### src/rtl/sata_cmd_sequencer_if.sv
// Host command, core command, completion and status signals of sata_cmd_sequencer.
// slave is the sequencer's view, master is the surrounding logic's view.
interface sata_cmd_sequencer_if #(
    parameter int ADDR_W      = 48,
    parameter int CNT_W       = 32,
    parameter int TAG_W       = 4,
    parameter int QDEPTH_LOG2 = 2
);
    logic                   cmd_valid;
    logic                   cmd_ready;
    logic [1:0]             cmd_type;
    logic [CNT_W-1:0]       cmd_count;
    logic [ADDR_W-1:0]      cmd_addr;
    logic [TAG_W-1:0]       cmd_tag;

    logic                   core_ready_for_cmd;
    logic                   core_new_cmd;
    logic [1:0]             core_cmd_type;
    logic [31:0]            core_sector_count;
    logic [ADDR_W-1:0]      core_sector_addr;

    logic                   done_valid;
    logic [TAG_W-1:0]       done_tag;
    logic                   done_error;

    logic                   busy;
    logic [QDEPTH_LOG2:0]   queue_level;

    modport slave (
        input  cmd_valid, cmd_type, cmd_count, cmd_addr, cmd_tag, core_ready_for_cmd,
        output cmd_ready, core_new_cmd, core_cmd_type, core_sector_count, core_sector_addr,
        output done_valid, done_tag, done_error, busy, queue_level
    );

    modport master (
        output cmd_valid, cmd_type, cmd_count, cmd_addr, cmd_tag, core_ready_for_cmd,
        input  cmd_ready, core_new_cmd, core_cmd_type, core_sector_count, core_sector_addr,
        input  done_valid, done_tag, done_error, busy, queue_level
    );
endinterface

### src/rtl/sata_cmd_sequencer.sv
// Queues tagged host commands, splits them into core transfers of at most MAX_XFER
// sectors, supervises each transfer with a watchdog and reports one completion per command.
module sata_cmd_sequencer #(
    parameter int ADDR_W         = 48,
    parameter int CNT_W          = 32,
    parameter int MAX_XFER       = 256,
    parameter int QDEPTH_LOG2    = 2,
    parameter int TAG_W          = 4,
    parameter int TIMEOUT_CYCLES = 1000000
) (
    input  logic                 clk,
    input  logic                 reset,
    sata_cmd_sequencer_if.slave  bus
);
    localparam int DEPTH = 1 << QDEPTH_LOG2;
    localparam int ENT_W = 2 + CNT_W + ADDR_W + TAG_W;
    localparam bit WD_EN = (TIMEOUT_CYCLES != 0);
    localparam int WD_W  = (TIMEOUT_CYCLES > 1) ? $clog2(TIMEOUT_CYCLES) : 1;
    localparam logic [WD_W-1:0] WD_LAST = WD_W'((TIMEOUT_CYCLES > 0) ? TIMEOUT_CYCLES - 1 : 0);

    typedef enum logic [2:0] {
        S_IDLE, S_LOAD, S_ISSUE, S_WAIT_ACK, S_WAIT_DONE, S_REPORT
    } state_t;

    state_t state_reg, state_next;

    // ---------------- command queue ----------------
    logic [ENT_W-1:0]       mem [DEPTH];
    logic [ENT_W-1:0]       rd_data_reg;
    logic [QDEPTH_LOG2-1:0] wr_ptr_reg, rd_ptr_reg;
    logic [QDEPTH_LOG2:0]   level_reg;
    logic                   cmd_ready_int, push, pop;

    assign cmd_ready_int = (level_reg != (QDEPTH_LOG2+1)'(DEPTH));
    assign push          = bus.cmd_valid && cmd_ready_int;
    assign pop           = (state_reg == S_IDLE) && (level_reg != '0);

    // Storage and its registered read port carry no reset so they map onto block RAM.
    always_ff @(posedge clk) begin
        if (push)
            mem[wr_ptr_reg] <= {bus.cmd_type, bus.cmd_count, bus.cmd_addr, bus.cmd_tag};
        if (pop)
            rd_data_reg <= mem[rd_ptr_reg];
    end

    always_ff @(posedge clk or posedge reset) begin
        if (reset) begin
            wr_ptr_reg <= '0;
            rd_ptr_reg <= '0;
            level_reg  <= '0;
        end else begin
            if (push)
                wr_ptr_reg <= wr_ptr_reg + QDEPTH_LOG2'(1);
            if (pop)
                rd_ptr_reg <= rd_ptr_reg + QDEPTH_LOG2'(1);
            if (push && !pop)
                level_reg <= level_reg + (QDEPTH_LOG2+1)'(1);
            else if (pop && !push)
                level_reg <= level_reg - (QDEPTH_LOG2+1)'(1);
        end
    end

    logic [1:0]        rd_type;
    logic [CNT_W-1:0]  rd_count;
    logic [ADDR_W-1:0] rd_addr;
    logic [TAG_W-1:0]  rd_tag;

    assign rd_type  = rd_data_reg[ENT_W-1 -: 2];
    assign rd_count = rd_data_reg[ADDR_W+TAG_W +: CNT_W];
    assign rd_addr  = rd_data_reg[TAG_W +: ADDR_W];
    assign rd_tag   = rd_data_reg[TAG_W-1:0];

    // ---------------- command context ----------------
    logic [CNT_W-1:0]  remaining_reg, chunk_reg, chunk_calc, remaining_left;
    logic [ADDR_W-1:0] addr_reg;
    logic [1:0]        type_reg;
    logic [TAG_W-1:0]  tag_reg;
    logic              err_reg;
    logic [WD_W-1:0]   wd_reg;
    logic              wd_hit;

    assign chunk_calc     = (remaining_reg > CNT_W'(MAX_XFER)) ? CNT_W'(MAX_XFER) : remaining_reg;
    assign remaining_left = remaining_reg - chunk_reg;
    assign wd_hit         = WD_EN && (wd_reg == WD_LAST);

    // ---------------- FSM ----------------
    always_ff @(posedge clk or posedge reset) begin
        if (reset)
            state_reg <= S_IDLE;
        else
            state_reg <= state_next;
    end

    always_comb begin
        state_next = state_reg;
        case (state_reg)
            S_IDLE:      if (level_reg != '0) state_next = S_LOAD;
            S_LOAD:      state_next = (rd_count == '0) ? S_REPORT : S_ISSUE;
            S_ISSUE:     if (bus.core_ready_for_cmd) state_next = S_WAIT_ACK;
            S_WAIT_ACK: begin
                if (!bus.core_ready_for_cmd) state_next = S_WAIT_DONE;
                else if (wd_hit)             state_next = S_REPORT;
            end
            S_WAIT_DONE: begin
                if (bus.core_ready_for_cmd)  state_next = (remaining_left != '0) ? S_ISSUE : S_REPORT;
                else if (wd_hit)             state_next = S_REPORT;
            end
            S_REPORT:    state_next = S_IDLE;
            default:     state_next = S_IDLE;
        endcase
    end

    logic load_en, issue_en, ack_en, adv_en, wd_run, wd_expire, report_en;

    always_comb begin
        load_en   = (state_reg == S_LOAD);
        issue_en  = (state_reg == S_ISSUE) && bus.core_ready_for_cmd;
        ack_en    = (state_reg == S_WAIT_ACK) && !bus.core_ready_for_cmd;
        adv_en    = (state_reg == S_WAIT_DONE) && bus.core_ready_for_cmd;
        wd_run    = (state_reg == S_WAIT_ACK) || (state_reg == S_WAIT_DONE);
        // A core response in the same cycle as the limit still wins over the timeout.
        wd_expire = wd_run && wd_hit && !ack_en && !adv_en;
        report_en = (state_reg == S_REPORT);
    end

    // ---------------- datapath and registered outputs ----------------
    logic              core_new_cmd_reg, done_valid_reg, done_error_reg;
    logic [1:0]        core_type_reg;
    logic [31:0]       core_count_reg;
    logic [ADDR_W-1:0] core_addr_reg;
    logic [TAG_W-1:0]  done_tag_reg;

    always_ff @(posedge clk or posedge reset) begin
        if (reset) begin
            remaining_reg    <= '0;
            chunk_reg        <= '0;
            addr_reg         <= '0;
            type_reg         <= '0;
            tag_reg          <= '0;
            err_reg          <= 1'b0;
            wd_reg           <= '0;
            core_new_cmd_reg <= 1'b0;
            core_type_reg    <= '0;
            core_count_reg   <= '0;
            core_addr_reg    <= '0;
            done_valid_reg   <= 1'b0;
            done_tag_reg     <= '0;
            done_error_reg   <= 1'b0;
        end else begin
            core_new_cmd_reg <= issue_en;
            done_valid_reg   <= report_en;
            if (load_en) begin
                remaining_reg <= rd_count;
                addr_reg      <= rd_addr;
                type_reg      <= rd_type;
                tag_reg       <= rd_tag;
                err_reg       <= (rd_count == '0);
            end else if (wd_expire) begin
                err_reg       <= 1'b1;
            end
            if (issue_en) begin
                chunk_reg      <= chunk_calc;
                core_count_reg <= 32'(chunk_calc);
                core_addr_reg  <= addr_reg;
                core_type_reg  <= type_reg;
            end
            if (adv_en) begin
                remaining_reg <= remaining_left;
                addr_reg      <= addr_reg + ADDR_W'(chunk_reg);
            end
            if (issue_en || ack_en)
                wd_reg <= '0;
            else if (wd_run)
                wd_reg <= wd_reg + WD_W'(1);
            if (report_en) begin
                done_tag_reg   <= tag_reg;
                done_error_reg <= err_reg;
            end
        end
    end

    assign bus.cmd_ready         = cmd_ready_int;
    assign bus.core_new_cmd      = core_new_cmd_reg;
    assign bus.core_cmd_type     = core_type_reg;
    assign bus.core_sector_count = core_count_reg;
    assign bus.core_sector_addr  = core_addr_reg;
    assign bus.done_valid        = done_valid_reg;
    assign bus.done_tag          = done_tag_reg;
    assign bus.done_error        = done_error_reg;
    assign bus.busy              = (state_reg != S_IDLE);
    assign bus.queue_level       = level_reg;
endmodule

### src/flat_wrapper.sv
// flat-port wrapper written by rule: the top's interface ports become plain ports
module sata_cmd_sequencer_flat 
#(
    parameter int ADDR_W         = 48,
    parameter int CNT_W          = 32,
    parameter int MAX_XFER       = 256,
    parameter int QDEPTH_LOG2    = 2,
    parameter int TAG_W          = 4,
    parameter int TIMEOUT_CYCLES = 1000000
)
  (clk, reset, bus_cmd_valid, bus_cmd_type, bus_cmd_count, bus_cmd_addr, bus_cmd_tag, bus_core_ready_for_cmd, bus_cmd_ready, bus_core_new_cmd, bus_core_cmd_type, bus_core_sector_count, bus_core_sector_addr, bus_done_valid, bus_done_tag, bus_done_error, bus_busy, bus_queue_level);
  sata_cmd_sequencer_if #(.ADDR_W(ADDR_W), .CNT_W(CNT_W), .TAG_W(TAG_W), .QDEPTH_LOG2(QDEPTH_LOG2)) bus_i ();
  input  logic clk;
  input  logic reset;
  input wire logic [$bits(bus_i.cmd_valid)-1:0] bus_cmd_valid;
  input wire logic [$bits(bus_i.cmd_type)-1:0] bus_cmd_type;
  input wire logic [$bits(bus_i.cmd_count)-1:0] bus_cmd_count;
  input wire logic [$bits(bus_i.cmd_addr)-1:0] bus_cmd_addr;
  input wire logic [$bits(bus_i.cmd_tag)-1:0] bus_cmd_tag;
  input wire logic [$bits(bus_i.core_ready_for_cmd)-1:0] bus_core_ready_for_cmd;
  output wire logic [$bits(bus_i.cmd_ready)-1:0] bus_cmd_ready;
  output wire logic [$bits(bus_i.core_new_cmd)-1:0] bus_core_new_cmd;
  output wire logic [$bits(bus_i.core_cmd_type)-1:0] bus_core_cmd_type;
  output wire logic [$bits(bus_i.core_sector_count)-1:0] bus_core_sector_count;
  output wire logic [$bits(bus_i.core_sector_addr)-1:0] bus_core_sector_addr;
  output wire logic [$bits(bus_i.done_valid)-1:0] bus_done_valid;
  output wire logic [$bits(bus_i.done_tag)-1:0] bus_done_tag;
  output wire logic [$bits(bus_i.done_error)-1:0] bus_done_error;
  output wire logic [$bits(bus_i.busy)-1:0] bus_busy;
  output wire logic [$bits(bus_i.queue_level)-1:0] bus_queue_level;
  assign bus_i.cmd_valid = bus_cmd_valid;
  assign bus_i.cmd_type = bus_cmd_type;
  assign bus_i.cmd_count = bus_cmd_count;
  assign bus_i.cmd_addr = bus_cmd_addr;
  assign bus_i.cmd_tag = bus_cmd_tag;
  assign bus_i.core_ready_for_cmd = bus_core_ready_for_cmd;
  assign bus_cmd_ready = bus_i.cmd_ready;
  assign bus_core_new_cmd = bus_i.core_new_cmd;
  assign bus_core_cmd_type = bus_i.core_cmd_type;
  assign bus_core_sector_count = bus_i.core_sector_count;
  assign bus_core_sector_addr = bus_i.core_sector_addr;
  assign bus_done_valid = bus_i.done_valid;
  assign bus_done_tag = bus_i.done_tag;
  assign bus_done_error = bus_i.done_error;
  assign bus_busy = bus_i.busy;
  assign bus_queue_level = bus_i.queue_level;
  sata_cmd_sequencer #(.ADDR_W(ADDR_W), .CNT_W(CNT_W), .MAX_XFER(MAX_XFER), .QDEPTH_LOG2(QDEPTH_LOG2), .TAG_W(TAG_W), .TIMEOUT_CYCLES(TIMEOUT_CYCLES)) u_core (.clk(clk), .reset(reset), .bus(bus_i));
endmodule
### config.mk
export PLATFORM = ihp-sg13g2
export DESIGN_NAME = sata_cmd_sequencer_flat
export DESIGN_NICKNAME = d
export VERILOG_FILES = /design/src/rtl/sata_cmd_sequencer_if.sv /design/src/rtl/sata_cmd_sequencer.sv /design/src/flat_wrapper.sv
export SDC_FILE = /design/constraint.sdc
export NUM_CORES = 1
export LEC_CHECK = 0
export ABC_AREA = 1
export ABC_CLOCK_PERIOD_IN_PS = 8800
export BUFFER_PORTS_ARGS = -buffer_cell sg13g2_buf_4
export CAP_MARGIN = 20
export CORE_UTILIZATION = 60
export DETAILED_ROUTE_END_ITERATION = 6
export PLACE_DENSITY = 0.9
export SLEW_MARGIN = 20
export SYNTH_ARGS = -nofsm -noshare
export SYNTH_HDL_FRONTEND = slang
export SYNTH_SLANG_ARGS = --single-unit
### constraint.sdc
create_clock -name clk -period 8.8 [get_ports clk]
set_clock_uncertainty 0.05 [all_clocks]
set_input_delay 1.76 -clock clk [delete_from_list [all_inputs] [get_ports clk]]
set_output_delay 1.76 -clock clk [all_outputs]
set_load 0.03 [all_outputs]
==> results.md, run 1 <==
* GRT overflow at 0
* Ys Warns at 1
* Mux contribution to synthesized area at 2.13%
* First-pass GRT wire length at 162000 µm
* CTS clk-pin slew, worst paths at 0.02 ns
* Worst stage delay on the critical path at 0.28 ns
* Max-fanout violation count at 1
* Post-synthesis simple-gate area fraction at 14.3%
* IO Count at 184
* Most area-consuming cells after synthesis: dfrbpq_1 57%, o21ai_1 13%, nand2_1 7.7%, inv_1 3.7%, buf_1 3.4%
* RePlAce Congestion at 0.492
* Number of distinct library cells after synthesis at 35
* Main combinational cell family by area after synthesis: compound AO/OA/AOI/OAI gates
* Seq/Total Area, Yosys at 56.9%
* Tapcells at 0
* Initial Util at 60.4%
* Critical Path, Cell by Cell: buf_4, nand2_1, inv_1, nand3_1, buf_1, buf_1, buf_1, buf_1, buf_1, buf_1, buf_1, buf_1, buf_1, o21ai_1
* RR Endpoint: u_core.addr_reg[47]
* Failing checks: max-fanout violations
* Insertion delay to the later sink of the worst-skew pair at 0.34 ns
* Worst setup margin at 4.91 ns
* Die area at 110000 µm²
* Std cell rows at 78
* Die Y at 332 µm
* Placed inst area at 58400 µm²
* FMAX at 257 MHz
* Post-layout net count at 4159
* Avg Inst Size Synth at 15.9 µm²
* Critical path capture point type: register
* Dpl hpwl at 75900 µm
* Die width at 332 µm
* Final Cell Area at 62800 µm²
* CP max FO at 8
* Final Hold Viols at 0
* Synth Cell Area at 52800 µm²
* Flop-to-flop setup slack at 5.21 ns
* Main flop type after synthesis: dfrbpq_1
* Crit path launch type: input port
* Complex-gate fraction of the synthesized area at 17.2%
* Routed Antenna Nets at 0
* RSZ-0062 raised after global routing: false
* Worst EP arrival at 4.03 ns
* Count leader, synth: o21ai_1
* Initial antenna violation count at 0
* Tot GR Track Use at 12.0%
* Xor and xnor area share after synthesis at 1.51%
* Synth top area share at 56.9%
* TritonCTS Buffers at 94
* Most frequent cell on the critical path: buf_1
* Post-synthesis cell count at 3318
* Hold Crit Depth at 1
* CTS tree: built
* Initial DRC count at 1762
* Vias in the first global route at 24.3k
* Wirelength per Cell at 25.3 µm
* Filler cells at 3640
* Largest register FFs at 344
* Setup TNS at 0 ns
* TritonRoute pass-1 iters at 7
* Post-cts resize count at 0
* Worst r2r src: u_core.chunk_reg[0]
* Worst Path Class, Setup: in -> reg
* Routed vias at 24.2k
* Status: finished, violations left
* Root Driver: buf_16
* Fin crit period at 3.89 ns
* H-Tree Depth at 4
* Hold crit path type: reg -> reg
* # Max-Cap Violations at 0
* Final period util at 44.2%
* Worst Max-Slew Pin Slew at 0.669 ns
* Worst rel slew slack at 73.3%
* Routed WL at 103000 µm
* Worst vdd ir at 0.00404 V
* Req. time, crit path at 8.94 ns
* Tot Pwr at 11.4 mW
* Reg2Reg Depth at 20
* Worst Hold End: u_core.rd_ptr_reg[1]
* Top delay family on crit path: buffers and inverters
* Slew Viols, Final at 0
* Port-buffer cells at 160
* Final hold slack at 0.234 ns
* P_leak at 2010 nW
* Yosys reg bits at 613
* Area growth from synthesis to layout at 19.0%
* Fraction of layout cells with a size suffix above 1 at 7.17%
* Power Dens Cells at 182 nW/µm²
* Endpoints failing setup at 0
* Maximum clock path buffer count at 3
* CP bufs+invs at 11
* Ratio of routed vias to standard cells at 5.95
* Diode count at 0
* Drt drc at 0
* Core footprint at 87300 µm²
* Post-CTS Setup Bufs at 0
* Place WS at 4.65 ns
* Crit path max-delay cell type: nand3_1
* Largest net degree at the start of global routing at 17
* Synth top cells by count: 784 x o21ai_1, 613 x dfrbpq_1, 560 x nand2_1, 356 x inv_1, 244 x buf_1
* CTS Sinks at 613
* HP Start: u_core.rd_ptr_reg[1]
* Hold Buf Count CTS at 0
* Cell taking the most area after synthesis: dfrbpq_1
-- cell usage in the layout, fill, tap and decap left out, types with 2 or more instances in the layout --
master and instances:
o21ai_1 784, dfrbpq_1 613, nand2_1 560, tiehi 430, inv_1 356, buf_1 311, nor2_1 217, a21oi_1 172
buf_4 160, buf_16 97, nand3_1 69, mux2_1 62, xnor2_1 39, a22oi_1 33, nor3_1 33, tielo 23
nand2_2 20, nor4_1 18, xor2_1 16, nand2b_1 13, nand4_1 12, nor2b_1 8, nor2_2 5, nor3_2 4
nand3b_1 3, inv_2 3, and3_1 2, and2_1 2
-- power by group --
group	internal (mW)	total, mW	switching (mW)
logic	1.09	3.03	1.95
clock network	1.61	2.42	0.809
registers	5.49	5.99	0.495
total	8.19	11.4	3.25
-- cell type report --
class                           instances  area, µm²  share of cell area, %
Clock buffer                           98       4420                   7.04
Inverter                              359       1960                   3.12
Multi-Input combinational cell       2077      18500                   29.5
Sequential cell                       613      30000                   47.8
Tie cell                              453       3290                   5.23
Timing Repair Buffer                  471       4580                   7.29
-- logic make-up (layout without fill, tap and decap cells) --
logic type,count (synthesis),after routing
xor+xnor,55,55
buf+inv,626,928
mux,62,62
other cells,2,453
simple gates,969,969
flops,613,613
compound gates,991,991
-- layer usage --
layer | up-vias | track usage [%] | wire (µm)
Metal5 | - | 0 | 98
Metal4 | 19 | 0.238 | 4930
Metal3 | 936 | 19.4 | 46300
Metal2 | 10900 | 29.5 | 51900
Metal1 | 12400 | - | -
-- worst max path at each step --
stage	start	to	slack, ns	depth (start not counted)
2_1_floorplan	reset	u_core.addr_reg[0]	3.68	1
3_3_place_gp	bus_cmd_valid	u_core.mem[3][17]	4.78	14
3_5_place_dp	bus_cmd_valid	u_core.mem[3][17]	4.65	14
4_1_cts	bus_cmd_valid	u_core.mem[3][17]	4.99	14
5_1_grt	bus_cmd_valid	u_core.mem[3][17]	4.76	14
6_report	bus_cmd_valid	u_core.mem[3][17]	4.91	14
-- metrics by stage --
stage / util [%] / std cells
5_1_grt: 71.9 / 4071
3_3_place_gp: 66.9 / 3973
2_1_floorplan: - / 3769
6_report: 71.9 / 4071
3_5_place_dp: 66.9 / 3973
4_1_cts: 71.9 / 4071
Power figures use the tool's default switching activity.
==> run 2, diff against run 1 <==
--- a/config.mk
+++ b/config.mk
@@ -6,7 +6,7 @@
 export NUM_CORES = 1
 export LEC_CHECK = 0
 export ABC_AREA = 1
-export ABC_CLOCK_PERIOD_IN_PS = 8800
+export ABC_CLOCK_PERIOD_IN_PS = 3760
 export BUFFER_PORTS_ARGS = -buffer_cell sg13g2_buf_4
 export CAP_MARGIN = 20
 export CORE_UTILIZATION = 60
==> constraint.sdc (replaced) <==
create_clock -name clk -period 3.76 [get_ports clk]
set_clock_uncertainty 0.05 [all_clocks]
set_input_delay 0.752 -clock clk [delete_from_list [all_inputs] [get_ports clk]]
set_output_delay 0.752 -clock clk [all_outputs]
set_load 0.03 [all_outputs]
==> run 2 against run 1 <==
Effect of this change:
- the flow still finishes with violations (max-fanout violations)
- first-iteration DRC count is 11% lower
- core utilization rose by 0.058 points
- die area is the same
- clock power rose by 140%
- worst setup slack got worse by 4.5 ns
- power increased by 130%
- critical path type is now reg -> reg
- highest routed layer unchanged
==> results.md, run 2 (synthesized netlist as in run 1, its figures left out) <==
* Status: finished, violations left
* Failing checks: max-fanout violations
* Root Driver: buf_16
* Tot Pwr at 26.9 mW
* Hold Buf Count CTS at 0
* Worst rel slew slack at 73.2%
* Fin crit period at 3.31 ns
* Most frequent cells in the layout: 784 x o21ai_1, 613 x dfrbpq_1, 560 x nand2_1
* Routed vias at 24.5k
* Tapcells at 0
* CTS Sinks at 613
* RSZ-0062 raised after global routing: false
* FMAX at 302 MHz
* Largest register FFs at 344
* Initial DRC count at 1565
* Final period util at 88.0%
* RePlAce Congestion at 0.498
* TritonRoute pass-1 iters at 5
* P_leak at 2000 nW
* Hold crit path type: reg -> reg
* Max-fanout violation count at 1
* Wirelength per Cell at 26.3 µm
* Top delay family on crit path: simple AND/OR/NAND/NOR gates
* Die Y at 332 µm
* Post-layout net count at 4165
* Port-buffer cells at 160
* Place WS at 0.621 ns
* Critical path capture point type: register
* Maximum clock path buffer count at 3
* Vias in the first global route at 24.3k
* Ratio of routed vias to standard cells at 6.02
* Dpl hpwl at 77900 µm
* GRT overflow at 0
* Post-cts resize count at 0
* Insertion delay to the later sink of the worst-skew pair at 0.33 ns
* Setup TNS at 0 ns
* CP max FO at 7
* Core footprint at 87300 µm²
* CTS clk-pin slew, worst paths at 0.02 ns
* Worst setup margin at 0.451 ns
* First-pass GRT wire length at 166000 µm
* Initial antenna violation count at 0
* Crit path launch type: register
* IO Count at 184
* Utilization after layout at 72.0%
* Post-CTS Setup Bufs at 0
* Req. time, crit path at 3.92 ns
* Crit path max-delay cell type: nand4_1
* Largest net degree at the start of global routing at 17
* Worst stage delay on the critical path at 0.36 ns
* Critical Path, Cell by Cell: nand2_2, o21ai_1, nand2_2, nand3_1, nand3_1, nand3_1, nand3_1, nand2_2, nand3_1, nand2_2, nand4_1, nor3_2, nand4_1, nor3_2, nand4_1, nor3_2, inv_1, o21ai_1, nand3_1, nand2_1
* Die width at 332 µm
* Leading cell type in the layout, fill and taps excluded: o21ai_1
* Most frequent cell on the critical path: nand3_1
* Placed Cells at 3979
* Routed Antenna Nets at 0
* Worst EP arrival at 3.47 ns
* Routed WL at 107000 µm
* Tot GR Track Use at 12.5%
* # Max-Cap Violations at 0
* Die area at 110000 µm²
* Diode count at 0
* Drt drc at 0
* Flop-to-flop setup slack at 0.45 ns
* Area growth from synthesis to layout at 19.1%
* H-Tree Depth at 4
* CP bufs+invs at 1
* CTS tree: built
* TritonCTS Buffers at 94
* Fraction of layout cells with a size suffix above 1 at 7.26%
* Fin cells at 4077
* Initial Util at 60.4%
* Std cell rows at 78
* Endpoints failing setup at 0
* Worst Path Class, Setup: reg -> reg
* Power Dens Cells at 427 nW/µm²
* Worst vdd ir at 0.0113 V
* Worst Max-Slew Pin Slew at 0.672 ns
* Final Hold Viols at 0
* Slew Viols, Final at 0
==> run 2: cell count changes in the layout (fill, tap and decap cells not counted) <==
cell and change:
buf_1 +3, buf_2 +3, inv_1 -1, inv_2 +1
==> run 2: worst paths after layout <==
kind                                     start                         endpoint  depth (start not counted)
max                        u_core.chunk_reg[0]              u_core.addr_reg[47]                         20
min                          u_core.tag_reg[2]                u_core.tag_reg[2]                          2
max reg2reg                u_core.chunk_reg[0]              u_core.addr_reg[47]                         20
min reg2reg                  u_core.tag_reg[2]                u_core.tag_reg[2]                          2
max in group asynchronous                reset             u_core.rd_ptr_reg[1]                          5
min in group asynchronous                reset  u_core.bus.core_sector_addr[41]                          2
==> run 2: per-stage QoR <==
| step | instance area (µm²) | hold slack (ns) |
|---|---|---|
| floorplan | 56000 | 0.210 |
| global placement | 58400 | 0.219 |
| detailed placement | 58400 | 0.231 |
| CTS | 62900 | 0.234 |
| global route | 62900 | 0.248 |
| finish | 62900 | 0.235 |
==> run 2: final cells by class <==
| type | count | area [µm²] |
|---|---|---|
| fillers | 3628 | 24500 |
| inverters | 359 | 1960 |
| clock buffers | 98 | 4420 |
| multi-input cells | 2077 | 18500 |
| flip-flops and latches | 613 | 30000 |
| repair buffers | 477 | 4630 |
| tie cells | 453 | 3290 |
==> run 2: worst reg2reg max path, stage by stage (launching register included) <==
cell      delay (ns)
dfrbpq_1        0.25
nand2_2         0.08
o21ai_1         0.18
nand2_2         0.08
nand3_1         0.06
nand3_1         0.10
nand3_1         0.08
nand3_1         0.09
nand2_2         0.05
nand3_1         0.12
nand2_2         0.06
nand4_1         0.20
nor3_2          0.16
nand4_1         0.25
nor3_2          0.20
nand4_1         0.37
nor3_2          0.36
inv_1           0.15
o21ai_1         0.12
nand3_1         0.12
nand2_1         0.05
==> run 2: routing by layer <==
| metal | global-route usage (%) | vias up | wire length (µm) |
|---|---|---|---|
| Metal3 | 19.6 | 936 | 47100 |
| Metal5 | 0.0216 | - | 129 |
| Metal2 | 31.0 | 11200 | 54200 |
| Metal4 | 0.449 | 8 | 5690 |
| Metal1 | - | 12400 | - |
==> run 2: power breakdown <==
part / switching, mW / total [mW] / internal (mW)
Combinational: 4.59 / 7.15 / 2.56
Sequential: 1.17 / 14.0 / 12.8
Clock: 1.93 / 5.69 / 3.76
Total: 7.69 / 26.9 / 19.2
==> run 3, diff against run 2 <==
--- a/config.mk
+++ b/config.mk
@@ -10,6 +10,7 @@
 export BUFFER_PORTS_ARGS = -buffer_cell sg13g2_buf_4
 export CAP_MARGIN = 20
 export CORE_UTILIZATION = 60
+export CTS_BUF_LIST = sg13g2_buf_4
 export DETAILED_ROUTE_END_ITERATION = 6
 export PLACE_DENSITY = 0.9
 export SLEW_MARGIN = 20
==> run 3 against run 2 <==
Effect of this change:
- the run still ends with max-fanout violations unresolved
- count of clock-buffer cells in the layout increased by 31
- via count shrank 2.6%
- critical path depth unchanged
- power fell by 11%
- clock power shrank 49%
- design area decreased by 3.4%
- hold slack improved by 0.0060 ns
- sequential power about the same
- sequential cell count did not move
- first-iteration DRC count decreased by 10%
- sequential share of layout area rose by 1.7 points
- largest cell class unchanged
==> results.md, run 3 (synthesized netlist as in run 1, its figures left out) <==
* Final period util at 85.6%
* Leading cell type in the layout, fill and taps excluded: o21ai_1
* Die area at 110000 µm²
* Maximum clock path buffer count at 3
* Failing checks: max-fanout violations
* Max-fanout violation count at 1
* Placed inst area at 58400 µm²
* Worst Path Class, Setup: reg -> reg
* Tapcells at 0
* Core footprint at 87300 µm²
* RePlAce Congestion at 0.498
* Status: finished, violations left
* Std cell rows at 78
* TritonRoute pass-1 iters at 5
* Worst setup margin at 0.542 ns
* Root Driver: buf_4
* Reg area at 30000 µm²
* Drt drc at 0
* Final Hold Viols at 0
* Fraction of layout cells with a size suffix above 1 at 8.38%
* Tot GR Track Use at 11.6%
* Insertion delay to the later sink of the worst-skew pair at 0.50 ns
* Worst rel slew slack at 73.8%
* CTS tree: built
* Flop-to-flop setup slack at 0.54 ns
* Routed vias at 23.9k
* FMAX at 311 MHz
* RR Endpoint: u_core.addr_reg[47]
* Largest register FFs at 344
* Req. time, crit path at 4.08 ns
* # Max-Cap Violations at 0
* HP Start: u_core.rd_ptr_reg[1]
* Worst Hold End: u_core.rd_ptr_reg[1]
* Endpoints failing setup at 0
* P_leak at 2030 nW
* TritonCTS Buffers at 121
* GRT overflow at 0
* CP max FO at 7
* Setup TNS at 0 ns
* Reg2Reg Depth at 20
* Initial DRC count at 1408
* Largest net degree at the start of global routing at 17
* Vias in the first global route at 24.0k
* Die width at 332 µm
* Most frequent cells in the layout: 784 x o21ai_1, 613 x dfrbpq_1, 560 x nand2_1
* Wirelength per Cell at 24.0 µm
* Hold Crit Depth at 1
* Routed WL at 100000 µm
* Utilization after layout at 69.6%
* Place WS at 0.621 ns
* Die Y at 332 µm
* Port-buffer cells at 160
* Dpl hpwl at 77900 µm
* CTS clk-pin slew, worst paths at 0.05 ns
* Final Cell Area at 60700 µm²
* Multi-input logic area at 18500 µm²
* Worst vdd ir at 0.00744 V
* Filler cells at 3928
* Hold crit path type: reg -> reg
* Crit path launch type: register
* CTS Sinks at 613
* Hold Buf Count CTS at 0
* First-pass GRT wire length at 157000 µm
* Critical path capture point type: register
* Worst EP arrival at 3.54 ns
* Slew Viols, Final at 0
* RSZ-0062 raised after global routing: false
* Fin crit period at 3.22 ns
* H-Tree Depth at 4
* Routed Antenna Nets at 0
* Initial antenna violation count at 0
* Post-layout net count at 4192
* Worst r2r src: u_core.chunk_reg[0]
* Power Dens Cells at 393 nW/µm²
* IO Count at 184
* Worst Max-Slew Pin Slew at 0.657 ns
* Post-cts resize count at 0
* Diode count at 0
* Area growth from synthesis to layout at 15.1%
* Ratio of routed vias to standard cells at 5.72
* Initial Util at 60.4%
* Post-CTS Setup Bufs at 0
[run 3: changes by cell type in the layout (fill, tap and decap cells not counted), sizes merged]
cell	previous run	this run
inv	359	428
buf	575	606
[run 3: worst max-delay path by stage]
stage / startpoint / to / slack, ns / cells past startpoint
after floorplan: reset / u_core.addr_reg[0] / 1.17 / 1
after detailed placement: u_core.chunk_reg[0] / u_core.addr_reg[47] / 0.62 / 20
after CTS: u_core.chunk_reg[0] / u_core.addr_reg[47] / 0.61 / 20
final: u_core.chunk_reg[0] / u_core.addr_reg[47] / 0.54 / 20
after global routing: u_core.chunk_reg[0] / u_core.addr_reg[47] / 0.24 / 20
after global placement: u_core.chunk_reg[0] / u_core.addr_reg[47] / 0.74 / 20
[run 3: worst max-delay path, stage by stage, from the launching register on]
cell and delay, ns:
dfrbpq_1 0.25, nand2_2 0.08, o21ai_1 0.18, nand2_2 0.09, nand3_1 0.07, nand3_1 0.10
nand3_1 0.08, nand3_1 0.09, nand2_2 0.05, nand3_1 0.12, nand2_2 0.06, nand4_1 0.21
nor3_2 0.17, nand4_1 0.24, nor3_2 0.18, nand4_1 0.36, nor3_2 0.33, inv_1 0.13
o21ai_1 0.11, nand3_1 0.10, nand2_1 0.05
[run 3: cell type report]
class | count | area share, %
repair buffers | 477 | 7.62
clock buffers | 129 | 3.08
flip-flops and latches | 613 | 49.4
inverters | 359 | 3.23
multi-input cells | 2077 | 30.5
clock inverters | 69 | 0.711
tie cells | 453 | 5.41
[run 3: metrics by stage]
step	power [mW]	std cells	hold slack [ns]
floorplan	18.5	3769	0.210
global placement	20.5	3979	0.219
detailed placement	20.9	3979	0.231
CTS	23.8	4177	0.240
global route	25.1	4177	0.255
finish	23.8	4177	0.241
[run 3: metal layers]
layer   track usage (%)  vias up  wire, µm
Metal4            0.288        4      3700
Metal2             27.8    10800     50600
Metal5                0        -        10
Metal3             19.2      624     45900
Metal1                -    12500         -
[run 3: power by group]
| part | switching (mW) | internal, mW |
|---|---|---|
| registers | 1.13 | 12.8 |
| clock network | 1.60 | 1.33 |
| logic | 4.44 | 2.56 |
